File: src/rtl/csa_pkg.sv
// csa_pkg: op encodings, per-bit candidate struct and sizing helpers for the conditional sum adder
package csa_pkg;
  localparam logic OP_ADD = 1'b0;
  localparam logic OP_SUB = 1'b1;
  typedef struct packed {
    logic sum0;
    logic c0;
    logic sum1;
    logic c1;
  } cand_t;
  function automatic int csa_log2(input int v);
    int r;
    r = 0;
    for (int i = 0; i < 31; i++) r = ((1 << i) < v) ? i + 1 : r;
    return r;
  endfunction
  function automatic int csa_coff(input int w, input int k);
    return 2 * w - 2 * (w >> k);
  endfunction
  function automatic cand_t bit_cand(input logic a, input logic b);
    return '{sum0: a ^ b, c0: a & b, sum1: ~(a ^ b), c1: a | b};
  endfunction
endpackage

File: src/rtl/csa_merge_level.sv
// csa_merge_level: one conditional-sum merge rank (clk, rst, en_i; s0/s1 candidate sums, c0/c1 per-block carries in -> merged blocks of 2*BLK out, registered)
module csa_merge_level #(
  parameter int WIDTH = 16,
  parameter int BLK = 1
) (
  input  logic                        clk,
  input  logic                        rst,
  input  logic                        en_i,
  input  logic [WIDTH-1:0]            s0_i,
  input  logic [WIDTH-1:0]            s1_i,
  input  logic [WIDTH/BLK-1:0]        c0_i,
  input  logic [WIDTH/BLK-1:0]        c1_i,
  output logic [WIDTH-1:0]            s0_o,
  output logic [WIDTH-1:0]            s1_o,
  output logic [WIDTH/(2*BLK)-1:0]    c0_o,
  output logic [WIDTH/(2*BLK)-1:0]    c1_o
);
  localparam int NB = WIDTH / (2 * BLK);
  logic [WIDTH-1:0] s0_d, s1_d, s0_q, s1_q;
  logic [NB-1:0] c0_d, c1_d, c0_q, c1_q;
  always_comb begin
    s0_d = '0;
    s1_d = '0;
    c0_d = '0;
    c1_d = '0;
    for (int j = 0; j < NB; j++) begin
      s0_d[2*j*BLK +: BLK] = s0_i[2*j*BLK +: BLK];
      s1_d[2*j*BLK +: BLK] = s1_i[2*j*BLK +: BLK];
      s0_d[(2*j+1)*BLK +: BLK] = c0_i[2*j] ? s1_i[(2*j+1)*BLK +: BLK] : s0_i[(2*j+1)*BLK +: BLK];
      s1_d[(2*j+1)*BLK +: BLK] = c1_i[2*j] ? s1_i[(2*j+1)*BLK +: BLK] : s0_i[(2*j+1)*BLK +: BLK];
      c0_d[j] = c0_i[2*j] ? c1_i[2*j+1] : c0_i[2*j+1];
      c1_d[j] = c1_i[2*j] ? c1_i[2*j+1] : c0_i[2*j+1];
    end
  end
  always_ff @(posedge clk or posedge rst) begin
    if (rst) begin
      s0_q <= '0;
      s1_q <= '0;
      c0_q <= '0;
      c1_q <= '0;
    end else if (en_i) begin
      s0_q <= s0_d;
      s1_q <= s1_d;
      c0_q <= c0_d;
      c1_q <= c1_d;
    end
  end
  assign s0_o = s0_q;
  assign s1_o = s1_q;
  assign c0_o = c0_q;
  assign c1_o = c1_q;
endmodule

File: src/rtl/csa_pipe_adder.sv
// csa_pipe_adder: pipelined conditional sum add/sub (in_valid/in_ready, x, y, cin, op in; out_valid/out_ready, sum, cout, ovf out), latency log2(WIDTH)+1
module csa_pipe_adder import csa_pkg::*; #(
  parameter int WIDTH = 16
) (
  input  logic             clk,
  input  logic             rst,
  input  logic             in_valid,
  output logic             in_ready,
  input  logic [WIDTH-1:0] x,
  input  logic [WIDTH-1:0] y,
  input  logic             cin,
  input  logic             op,
  output logic             out_valid,
  input  logic             out_ready,
  output logic [WIDTH-1:0] sum,
  output logic             cout,
  output logic             ovf
);
  localparam int LEVELS = csa_log2(WIDTH);
  localparam int CW = 2 * WIDTH - 1;
  logic en, ci;
  logic [WIDTH-1:0] yy, s0_d, s1_d, c0_d, c1_d, s0_q, s1_q, c0_q, c1_q;
  logic [LEVELS:0] v_q, p_q;
  logic [(LEVELS+1)*WIDTH-1:0] s0_f, s1_f;
  logic [CW-1:0] c0_f, c1_f;
  cand_t cd;
  assign en = !v_q[LEVELS] | out_ready;
  assign in_ready = en;
  always_comb begin
    yy = (op == OP_SUB) ? ~y : y;
    ci = (op == OP_SUB) ? 1'b1 : cin;
    cd = '0;
    s0_d = '0;
    s1_d = '0;
    c0_d = '0;
    c1_d = '0;
    for (int i = 0; i < WIDTH; i++) begin
      cd = bit_cand(x[i], yy[i]);
      s0_d[i] = cd.sum0;
      c0_d[i] = cd.c0;
      s1_d[i] = cd.sum1;
      c1_d[i] = cd.c1;
    end
    s0_d[0] = ci ? s1_d[0] : s0_d[0];
    c0_d[0] = ci ? c1_d[0] : c0_d[0];
    s1_d[0] = s0_d[0];
    c1_d[0] = c0_d[0];
  end
  always_ff @(posedge clk or posedge rst) begin
    if (rst) begin
      s0_q <= '0;
      s1_q <= '0;
      c0_q <= '0;
      c1_q <= '0;
      v_q <= '0;
      p_q <= '0;
    end else if (en) begin
      s0_q <= s0_d;
      s1_q <= s1_d;
      c0_q <= c0_d;
      c1_q <= c1_d;
      v_q <= {v_q[LEVELS-1:0], in_valid};
      p_q <= {p_q[LEVELS-1:0], x[WIDTH-1] ^ yy[WIDTH-1]};
    end
  end
  assign s0_f[WIDTH-1:0] = s0_q;
  assign s1_f[WIDTH-1:0] = s1_q;
  assign c0_f[WIDTH-1:0] = c0_q;
  assign c1_f[WIDTH-1:0] = c1_q;
  for (genvar k = 1; k <= LEVELS; k++) begin : g_lvl
    localparam int B = 1 << (k - 1);
    csa_merge_level #(.WIDTH(WIDTH), .BLK(B)) u_merge (
      .clk  (clk),
      .rst  (rst),
      .en_i (en),
      .s0_i (s0_f[(k-1)*WIDTH +: WIDTH]),
      .s1_i (s1_f[(k-1)*WIDTH +: WIDTH]),
      .c0_i (c0_f[csa_coff(WIDTH, k-1) +: WIDTH/B]),
      .c1_i (c1_f[csa_coff(WIDTH, k-1) +: WIDTH/B]),
      .s0_o (s0_f[k*WIDTH +: WIDTH]),
      .s1_o (s1_f[k*WIDTH +: WIDTH]),
      .c0_o (c0_f[csa_coff(WIDTH, k) +: WIDTH/(2*B)]),
      .c1_o (c1_f[csa_coff(WIDTH, k) +: WIDTH/(2*B)])
    );
  end
  assign out_valid = v_q[LEVELS];
  assign sum = s0_f[LEVELS*WIDTH +: WIDTH];
  assign cout = c0_f[CW-1];
  assign ovf = cout ^ sum[WIDTH-1] ^ p_q[LEVELS];
  always_comb assert (s1_f[LEVELS*WIDTH +: WIDTH] == sum && c1_f[CW-1] == cout);
endmodule
File: config.mk
export PLATFORM = asap7
export DESIGN_NAME = csa_pipe_adder
export DESIGN_NICKNAME = d
export VERILOG_FILES = /design/src/rtl/csa_pkg.sv /design/src/rtl/csa_merge_level.sv /design/src/rtl/csa_pipe_adder.sv
export SDC_FILE = /design/constraint.sdc
export NUM_CORES = 1
export LEC_CHECK = 0
export BUFFER_PORTS_ARGS = -buffer_cell BUFx4_ASAP7_75t_R
export CAP_MARGIN = 20
export CORE_MARGIN = 1
export CORE_UTILIZATION = 60
export CORNER = TC
export DETAILED_ROUTE_END_ITERATION = 10
export PLACE_DENSITY = 0.83
export SYNTH_ARGS = -nofsm -noshare
export SYNTH_HDL_FRONTEND = slang
export SYNTH_HIERARCHICAL = 1
export SYNTH_MINIMUM_KEEP_SIZE = 0
export SYNTH_SLANG_ARGS = --single-unit
File: constraint.sdc
# times in ps, capacitances in fF
create_clock -name clk -period 620 [get_ports clk]
set_clock_uncertainty 15 [all_clocks]
set_input_delay 124 -clock clk [delete_from_list [all_inputs] [get_ports clk]]
set_output_delay 124 -clock clk [all_outputs]
set_load 5 [all_outputs]
### After elaboration in Yosys (flattened, before gate mapping)

Cells that the tools add are included.

* register bits after elaboration: 215
* output and inout port bits: 20

* muxes and demuxes: 62
* bitwise operators: 68
* reduce and logical (&&, ||, !) cells: 1

Operators by type and width (count)
* $mux 1: 48
* $xor 1x1->1: 18
* $or 1x1->1: 17
* $and 1x1->1: 16
* $mux 16: 1
* $mux 2: 8
* $mux 4: 4
* $not 1->1: 16
* $not 16->16: 1
* $mux 8: 1
* $logic_not 1->1: 1

### Logic depth before layout (Yosys ltp)

Gate-level depths: netlist of run 1.

* depth in word-level cells: 5
* depth in mapped cells: 9
* depth with buffers taken out: 5

### Modules after synthesis

The synthesis of run 1 kept the hierarchy.

Modules (own cells, without submodules)
* csa_pipe_adder: times used 1, cells an instance 334, area each 52.765 sq um, sequential area each 26.915 sq um
* csa_merge_level (g_lvl[1].u_merge): times used 1, cells an instance 252, area each 35.284 sq um, sequential area each 18.196 sq um
* csa_merge_level (g_lvl[2].u_merge): times used 1, cells an instance 207, area each 29.699 sq um, sequential area each 15.163 sq um
* csa_merge_level (g_lvl[3].u_merge): times used 1, cells an instance 188, area each 26.404 sq um, sequential area each 13.647 sq um
* csa_merge_level (g_lvl[4].u_merge): times used 1, cells an instance 177, area each 25.777 sq um, sequential area each 12.889 sq um

### Least setup slack after synthesis of run 1

Ideal clock, no wire load.

* path type: input port to flip-flop
* start: input out_ready
* end: register, netlist name g_lvl[4].u_merge/s1_o[0]
* setup time: 18.9 ps
* data arrival time: 317.2 ps
* setup slack: 268.9 ps
* stages on the path: 8
* buffers on the path: 3
* cell sequence: NOR2x2 > INVx2 > BUFx3 > BUFx6f > INVx6 > BUFx3 > NAND2x1 > OA21x2

RTL lines
* from (decl): line csa_pipe_adder.sv:14 `input logic out_ready,`

### Worst setup path after layout of run 1

* start: register v_q[4]
* end: output in_ready

* cells in the longest elaborated chain, start to end: 2

RTL lines
* from (decl): line csa_pipe_adder.sv:23 `logic [LEVELS:0] v_q, p_q;`
* from (signal assigned): line csa_pipe_adder.sv:62 `v_q <= {v_q[LEVELS-1:0], in_valid};`
* $logic_not 1->1: line csa_pipe_adder.sv:27 `assign en = !v_q[LEVELS] | out_ready;`
* $or 1x1->1: line csa_pipe_adder.sv:27
* to (decl): line csa_pipe_adder.sv:8 `output logic in_ready,`

Every way passes these cells.

==> impl_metrics.toml, run 1 <==
[run_status]
status = "complete, no violations"

[clock_network]
hold_buffers = 0
cts_root_buffer = "BUFx4"
htree_num_levels = 4
clock_sinks = 195
cts_setup_buffers = 0
clk_latency_ps = 90
tritoncts = "built"
cts_buffers = 17
cts_resized = 0
clk_pin_slew_ps = 23
clk_path_buf_depth = 2

[floorplan]
coreArea_um2 = 239
die_w_um = 17.6
dieArea_um2 = 310
row_count = 57
start_util = 0.610
pin_count = 58
fp.dieH_um = 17.6

[worst_setup_path]
required_ps = 481
cp_num_buf_inv = 2
crit_family = "buffers and inverters"
path_class = "register to primary output"
cp_max_fo = 53
crit_path_end_kind = "primary output"
slowest_delay_ps = 88
path_cells = "NOR2x2 > INVx4 > BUFx4"
cp_data_arrival_time_ps = 382
worstSetupStartpointType = "register"
crit_slowest_cell = "DFFASRHQNx1"

[global_routing]
grt_usage = 0.0855
grt_util_m4 = 0.0271
globalRoute.totalOverflow = 0
grt_pass1_wl_um = 3530
top_usage_layer = "M2"
grt_max_degree = 56
use_m2 = 0.212
first_global_vias = 7600
use_m3 = 0.167

[synth]
synthCells = 1000
yosys_warnings = 36
syn_area_per_cell_um2 = 0.146
netlist_area_um2 = 146

[placement]
place_ws_ps = 116
dpl.cell_count = 1315
dp_hpwl_um = 1530
dpl_cell_area_um2 = 158
io_buffer_count = 57
place.gp.congestion = 0.525

[drt]
vias = 8356
viasPerCell = 6.20
routed_wl_um = 2030
drt-initial-drc-count = 249
first_pass_iters = 4
wl_per_cell_um = 1.50
ant_nets = 0
drc = 0

[sta]
fin_crit_sh = 0.840
finalSetupTns_ps = 0
slew_headroom = 0.270
max_freq_mhz = 1920
drv_slew = 0
worst_pin_slew_ps = 234
fin_ws_ps = 99.0
finalSetupViolations = 0
rsz0062_at_grt = "false"
final-hold-violation-count = 0
post-route-min-period_ps = 521

[power]
p_per_area_nw_per_um2 = 9940
ir_worst_vdd_mv = 4.55
p_leak_nw = 98.9

[layout]
mostFrequentLayoutCell = "INVx1"
fillers = 1149
syn2layout_area_growth_pct = 11.8
mostFrequentLayoutCells = "239 x INVx1, 195 x DFFASRHQNx1, 195 x TIEHIx1, 146 x NAND2x1, 91 x AOI21x1"
stdcell_count = 1347
drive_gt1_frac = 0.224
antenna_cells = 0
final_area_um2 = 163
nets = 1258

[run]
cap_violations = 0

[worst_hold_path]
hold_class = "register to register"
-- cell type report --
type	count	area [um2]	area share
Multi-Input combinational cell	502	54.4	0.333
Clock buffer	17	3.37	0.0206
Tap cell	114	3.32	0.0204
Sequential cell	195	73.9	0.453
Tie cell	195	8.53	0.0523
Inverter	245	10.9	0.0669
Timing Repair Buffer	64	6.43	0.0394
Clock inverter	15	2.30	0.0141
-- routing by layer --
metal,wire [um],share of wire,vias up
M7,0,0,-
M6,0,0,0
M5,27,0.013,0
M4,198,0.098,25
M3,996,0.49,386
M2,801,0.40,4630
M1,-,-,3315
-- registers in the layout, indices dropped and copies added, names as in the netlist --
register and flops:
s1_q 15, g_lvl.u_merge/c1_o 11, s0_q 15, g_lvl.u_merge/c0_o 15, p_q 5, c0_q 16, g_lvl.u_merge/s1_o 34, v_q 5
g_lvl.u_merge/s0_o 64, c1_q 15
-- where the power goes --
part | total, mW | switching (mW) | internal (mW)
sequential | 0.710 | 0.115 | 0.595
clock | 0.282 | 0.152 | 0.129
combinational | 0.631 | 0.346 | 0.285
-- stage by stage --
stage	hold WS, ps	total power [mW]	utilization
floorplan	38.2	1.30	-
global placement	41.0	1.34	0.658
detailed placement	41.0	1.36	0.658
CTS	39.7	1.63	0.682
global route	39.7	1.69	0.682
finish	40.0	1.62	0.682
-- path summary, 6_finish.rpt --
path,startpoint,to,slack [ps],cells after the start
worst max-delay path,v_q[4],in_ready,99,3
worst min-delay path,p_q[2],p_q[3],40,1
worst max register to register,v_q[4],g_lvl[3].u_merge/s1_o[11],157,5
worst min register to register,p_q[2],p_q[3],40,1
max in group asynchronous,rst,p_q[4],377,3
min in group asynchronous,rst,g_lvl[4].u_merge/s0_o[0],65,2
(Power assumes the default switching activity.)
==> run 2: changes to the inputs <==
Settings changed: ABC_AREA from default to 1, CORE_UTILIZATION 60 to 56, PLACE_DENSITY 0.83 to 0.81.
Clock period 620 ps to 450 ps, I/O delays scaled along.
==> run 2 against run 1 <==
Sequential cell count stayed put. Utilization down 5.4 points. Sequential share of layout area fell by 0.91 points. Largest power group is now combinational cells. Synthesized cell count grew 3.9%. Combinational power increased by 76%. Non-clock buffer count increased by 1. Clock-buffer cell count grew 3. Largest cell class unchanged. Via count grew 1.3%. Register-to-register slack lost 39 ps. Cell area increased by 2.0%.
==> impl_metrics.toml, run 2 <==
[sta]
worst_pin_slew_ps = 213
max_freq_mhz = 2720
finalSetupViolations = 0
finalSetupTns_ps = 0
rsz0062_at_grt = "false"
fin_ws_ps = 82.6
post-route-min-period_ps = 367
fin_crit_sh = 0.817
slew_headroom = 0.334
final-hold-violation-count = 0
drv_slew = 0

[worst_setup_path]
rrSetupSlack_ps = 118
crit_start = "v_q[4]"
r2r_cells = 5
cp_data_arrival_time_ps = 262
required_ps = 345
crit_end = "in_ready"
path_class = "register to primary output"
cp_max_fo = 25
crit_path_end_kind = "primary output"
timing.rr.end = "g_lvl[3].u_merge/s0_o[2]"
worstSetupStartpointType = "register"
rr_startpoint = "v_q[4]"

[placement]
place_ws_ps = 97.1
dp_hpwl_um = 1560
dpl.cell_count = 1363
io_buffer_count = 57
place.gp.congestion = 0.553
dpl_cell_area_um2 = 162

[drt]
drt-initial-drc-count = 185
routed_wl_um = 2060
viasPerCell = 6.07
ant_nets = 0
first_pass_iters = 2
drc = 0
wl_per_cell_um = 1.48
vias = 8462

[run]
cap_violations = 0

[run_status]
status = "complete, no violations"

[power]
switchingPower_uw = 999
clkPwrFrac = 0.151
p_comb_frac = 0.456
ir_worst_vdd_mv = 6.35
p_leak_nw = 99.4
p_int_mw = 1.45
swShare = 0.409
seqPwrFrac = 0.394
p_per_area_nw_per_um2 = 14700

[floorplan]
start_util = 0.569
row_count = 60
pin_count = 58
die_w_um = 18.4
dieArea_um2 = 339
fp.dieH_um = 18.4
coreArea_um2 = 265

[synth]
netlist_area_um2 = 151
synthCells = 1039
syn_area_per_cell_um2 = 0.145
yosys_warnings = 36

[layout]
utilization = 0.628
largest_reg_flops = 64
drive_gt1_frac = 0.144
antenna_cells = 0
syn2layout_area_growth_pct = 10.4
stdcell_count = 1393
final_area_um2 = 167
nets = 1300
mostFrequentLayoutCell = "INVx1"
mostFrequentLayoutCells = "210 x INVx1, 195 x DFFASRHQNx1, 195 x TIEHIx1, 155 x OAI21x1, 147 x NOR2x1"

[global_routing]
globalRoute.totalOverflow = 0
top_usage_layer = "M2"
grt_usage = 0.0792
grt_max_degree = 90
first_global_vias = 7773
use_m2 = 0.201
grt_pass1_wl_um = 3630
use_m3 = 0.152
grt_util_m4 = 0.0230

[clock_network]
htree_num_levels = 4
hold_buffers = 0
cts_setup_buffers = 0
clock_sinks = 195
cts_resized = 0
cts_buffers = 17
clk_pin_slew_ps = 19
clk_latency_ps = 86
tritoncts = "built"
cts_root_buffer = "BUFx4"
clk_path_buf_depth = 2

[worst_hold_path]
hold_class = "input pin to register"
whs_path_depth = 2
## run 2: worst min path at each step
stage                   from     end
global placement      v_q[1]  v_q[1]
CTS                 in_valid  v_q[0]
floorplan             p_q[2]  p_q[2]
global route        in_valid  v_q[0]
detailed placement    p_q[2]  p_q[2]
finish              in_valid  v_q[0]
## run 2: critical path, cell delays in order, from the launching register on
cell         delay, ps
DFFASRHQNx1         63
NOR2x1              27
INVx4               34
BUFx4               49
## run 2: power by group through the flow
stage          clock network, mW  registers (mW)  logic [mW]
2_1_floorplan                  0           0.966        1.06
3_3_place_gp                   0           0.974        1.10
3_5_place_dp                   0           0.978        1.12
4_1_cts                    0.372           0.965        1.12
5_1_grt                    0.387           0.975        1.18
6_report                   0.368           0.963        1.11
## run 2: layout make-up
cell class	instances	area (um2)
sequential	195	73.9
tie	195	8.53
fill	1340	98.5
inverter	226	10.4
clock inverter	10	1.15
multi-input combinational	562	58.3
tap	120	3.50
timing repair buffer	65	7.10
clock buffer	20	3.72
## run 2: metrics by stage
step | hold WS, ps | total power, mW
after floorplan | 39.7 | 2.03
after global routing | 10.5 | 2.55
after CTS | 13.9 | 2.46
after global placement | 41.3 | 2.08
after detailed placement | 42.7 | 2.10
final | 15.7 | 2.44
## run 2: layer usage
| metal | vias to the layer above | wire (um) |
|---|---|---|
| M1 | 3382 | - |
| M2 | 4700 | 843 |
| M3 | 349 | 996 |
| M4 | 31 | 187 |
| M5 | 0 | 30 |
| M6 | 0 | 0 |
| M7 | - | 0 |
==> run 3: changes to the inputs <==
Clock period 450 ps to 310 ps, I/O delays scaled along.
==> run 3 against run 2 <==
The flow now finishes with violations (negative setup slack). Wire length rose by 4.1%. Utilization rose by 1.6 points. Power rose by 49%. Hold slack got worse by 13 ps. First-iteration DRC count rose by 42%. Register-to-register slack got worse by 100 ps. Non-clock buffer count rose by 32. Global-route usage rose by 0.23 points. Worst setup slack got worse by 89 ps. Clock-buffer cell count did not move. Highest routed layer unchanged.
==> impl_metrics.toml, run 3 (synthesis results as in run 2) <==
[drt]
ant_nets = 0
drt-initial-drc-count = 262
vias = 8704
wl_per_cell_um = 1.50
routed_wl_um = 2140
first_pass_iters = 2
viasPerCell = 6.10
drc = 0

[placement]
dpl.cell_count = 1374
place.gp.congestion = 0.542
io_buffer_count = 57
place_ws_ps = 31.2
dp_hpwl_um = 1620
dpl_cell_area_um2 = 163

[global_routing]
grt_max_degree = 84
first_global_vias = 7951
globalRoute.totalOverflow = 0
grt_pass1_wl_um = 3750
grt_usage = 0.0815

[worst_setup_path]
path_class = "register to primary output"
cp_data_arrival_time_ps = 239
r2r_cells = 7
required_ps = 233
worstSetupStartpointType = "register"
crit_path_end_kind = "primary output"
cp_max_fo = 2

[sta]
worst_pin_slew_ps = 159
finalSetupViolations = 1
rsz0062_at_grt = "true"
final-hold-violation-count = 0
slew_headroom = 0.503
max_freq_mhz = 3160
finalSetupTns_ps = -6.12
fin_crit_sh = 1.02
drv_slew = 0
fin_ws_ps = -6.12
post-route-min-period_ps = 316

[power]
p_int_mw = 2.15
swShare = 0.410
p_comb_frac = 0.457
p_per_area_nw_per_um2 = 21300
seqPwrFrac = 0.385
p_leak_nw = 105
ir_worst_vdd_mv = 13.2
clkPwrFrac = 0.158
switchingPower_mw = 1.49

[run]
cap_violations = 0

[layout]
mostFrequentLayoutCells = "209 x INVx1, 195 x DFFASRHQNx1, 195 x TIEHIx1, 155 x OAI21x1, 147 x NOR2x1"
fillers = 1341
antenna_cells = 0
largest_reg_flops = 64
nets = 1333
utilization = 0.644
drive_gt1_frac = 0.167
stdcell_count = 1428
syn2layout_area_growth_pct = 13.3
final_area_um2 = 171
mostFrequentLayoutCell = "INVx1"

[worst_hold_path]
hold_class = "input pin to register"
whs_path_depth = 4

[floorplan]
start_util = 0.569
pin_count = 58
coreArea_um2 = 265
dieArea_um2 = 339
die_w_um = 18.4
row_count = 60
fp.dieH_um = 18.4

[clock_network]
cts_buffers = 17
clk_path_buf_depth = 2
clk_latency_ps = 87
tritoncts = "built"
clock_sinks = 195
htree_num_levels = 4
cts_root_buffer = "BUFx4"
clk_pin_slew_ps = 19

[run_status]
status = "finished with violations"
violations = "negative setup slack"
run 3: changes by cell type in the layout (fill, tap and decap cells not counted), sizes merged:
| cell | previous run | this run |
|---|---|---|
| BUF | 85 | 117 |
| CKINVDC | 1 | 3 |
| INV | 235 | 236 |
run 3: critical path, cell delays in order, from the launching register on:
cell,delay [ps]
DFFASRHQNx1,61
INVx2,13
XOR2x2,28
XOR2x2,33
BUFx6f,19
run 3: worst paths after layout:
path / from / to / slack, ps
worst max register to register: v_q[4] / g_lvl[4].u_merge/s0_o[9] / 15
worst min-delay path: x[3] / s1_q[3] / 2
worst max-delay path: g_lvl[4].u_merge/s0_o[15] / ovf / -6
min in group asynchronous: rst / s1_q[6] / 8
max in group asynchronous: rst / g_lvl[2].u_merge/s0_o[10] / 174
worst min register to register: v_q[1] / v_q[1] / 42
run 3: what timing repair did:
item | CTS | global route
hold buffers | 11 | 5
gates resized for setup | 2 | 3
pin swaps | 1 | 1
setup buffers | 4 | 0
gates cloned | 0 | 2
endpoints found under the hold margin | 32 | 5
setup endpoints to repair | 2 | 12
run 3: metal layers:
layer / wire (um) / up-vias / GRT usage / share of wire
M6: 0 / 0 / 0 / 0
M3: 1050 / 381 / 0.156 / 0.49
M2: 857 / 4844 / 0.209 / 0.40
M7: 0 / - / 0 / 0
M5: 35 / 0 / 0.0170 / 0.016
M1: - / 3451 / - / -
M4: 198 / 28 / 0.0234 / 0.092
run 3: area by class of cell:
cell class	count	area [um2]	area share
Sequential cell	195	73.9	0.433
Multi-Input combinational cell	562	58.3	0.341
Inverter	226	10.4	0.0610
Timing Repair Buffer	97	10.2	0.0600
Tie cell	195	8.53	0.0499
Clock buffer	20	3.85	0.0225
Tap cell	120	3.50	0.0205
Clock inverter	12	1.97	0.0115
Timing Repair inverter	1	0.117	0.000683
run 3: power groups by stage:
stage               logic, mW  registers (mW)  clock network, mW
floorplan                1.54            1.40                  0
finish                   1.66            1.40              0.576
global route             1.77            1.42              0.603
global placement         1.61            1.42                  0
CTS                      1.66            1.40              0.581
detailed placement       1.64            1.42                  0
run 3: metrics by stage:
stage          total power [mW]  hold WS, ps
6_report                   3.64         2.36
5_1_grt                    3.79        0.266
3_3_place_gp               3.03         41.4
3_5_place_dp               3.06         41.8
2_1_floorplan              2.94         39.7
4_1_cts                    3.65        0.314
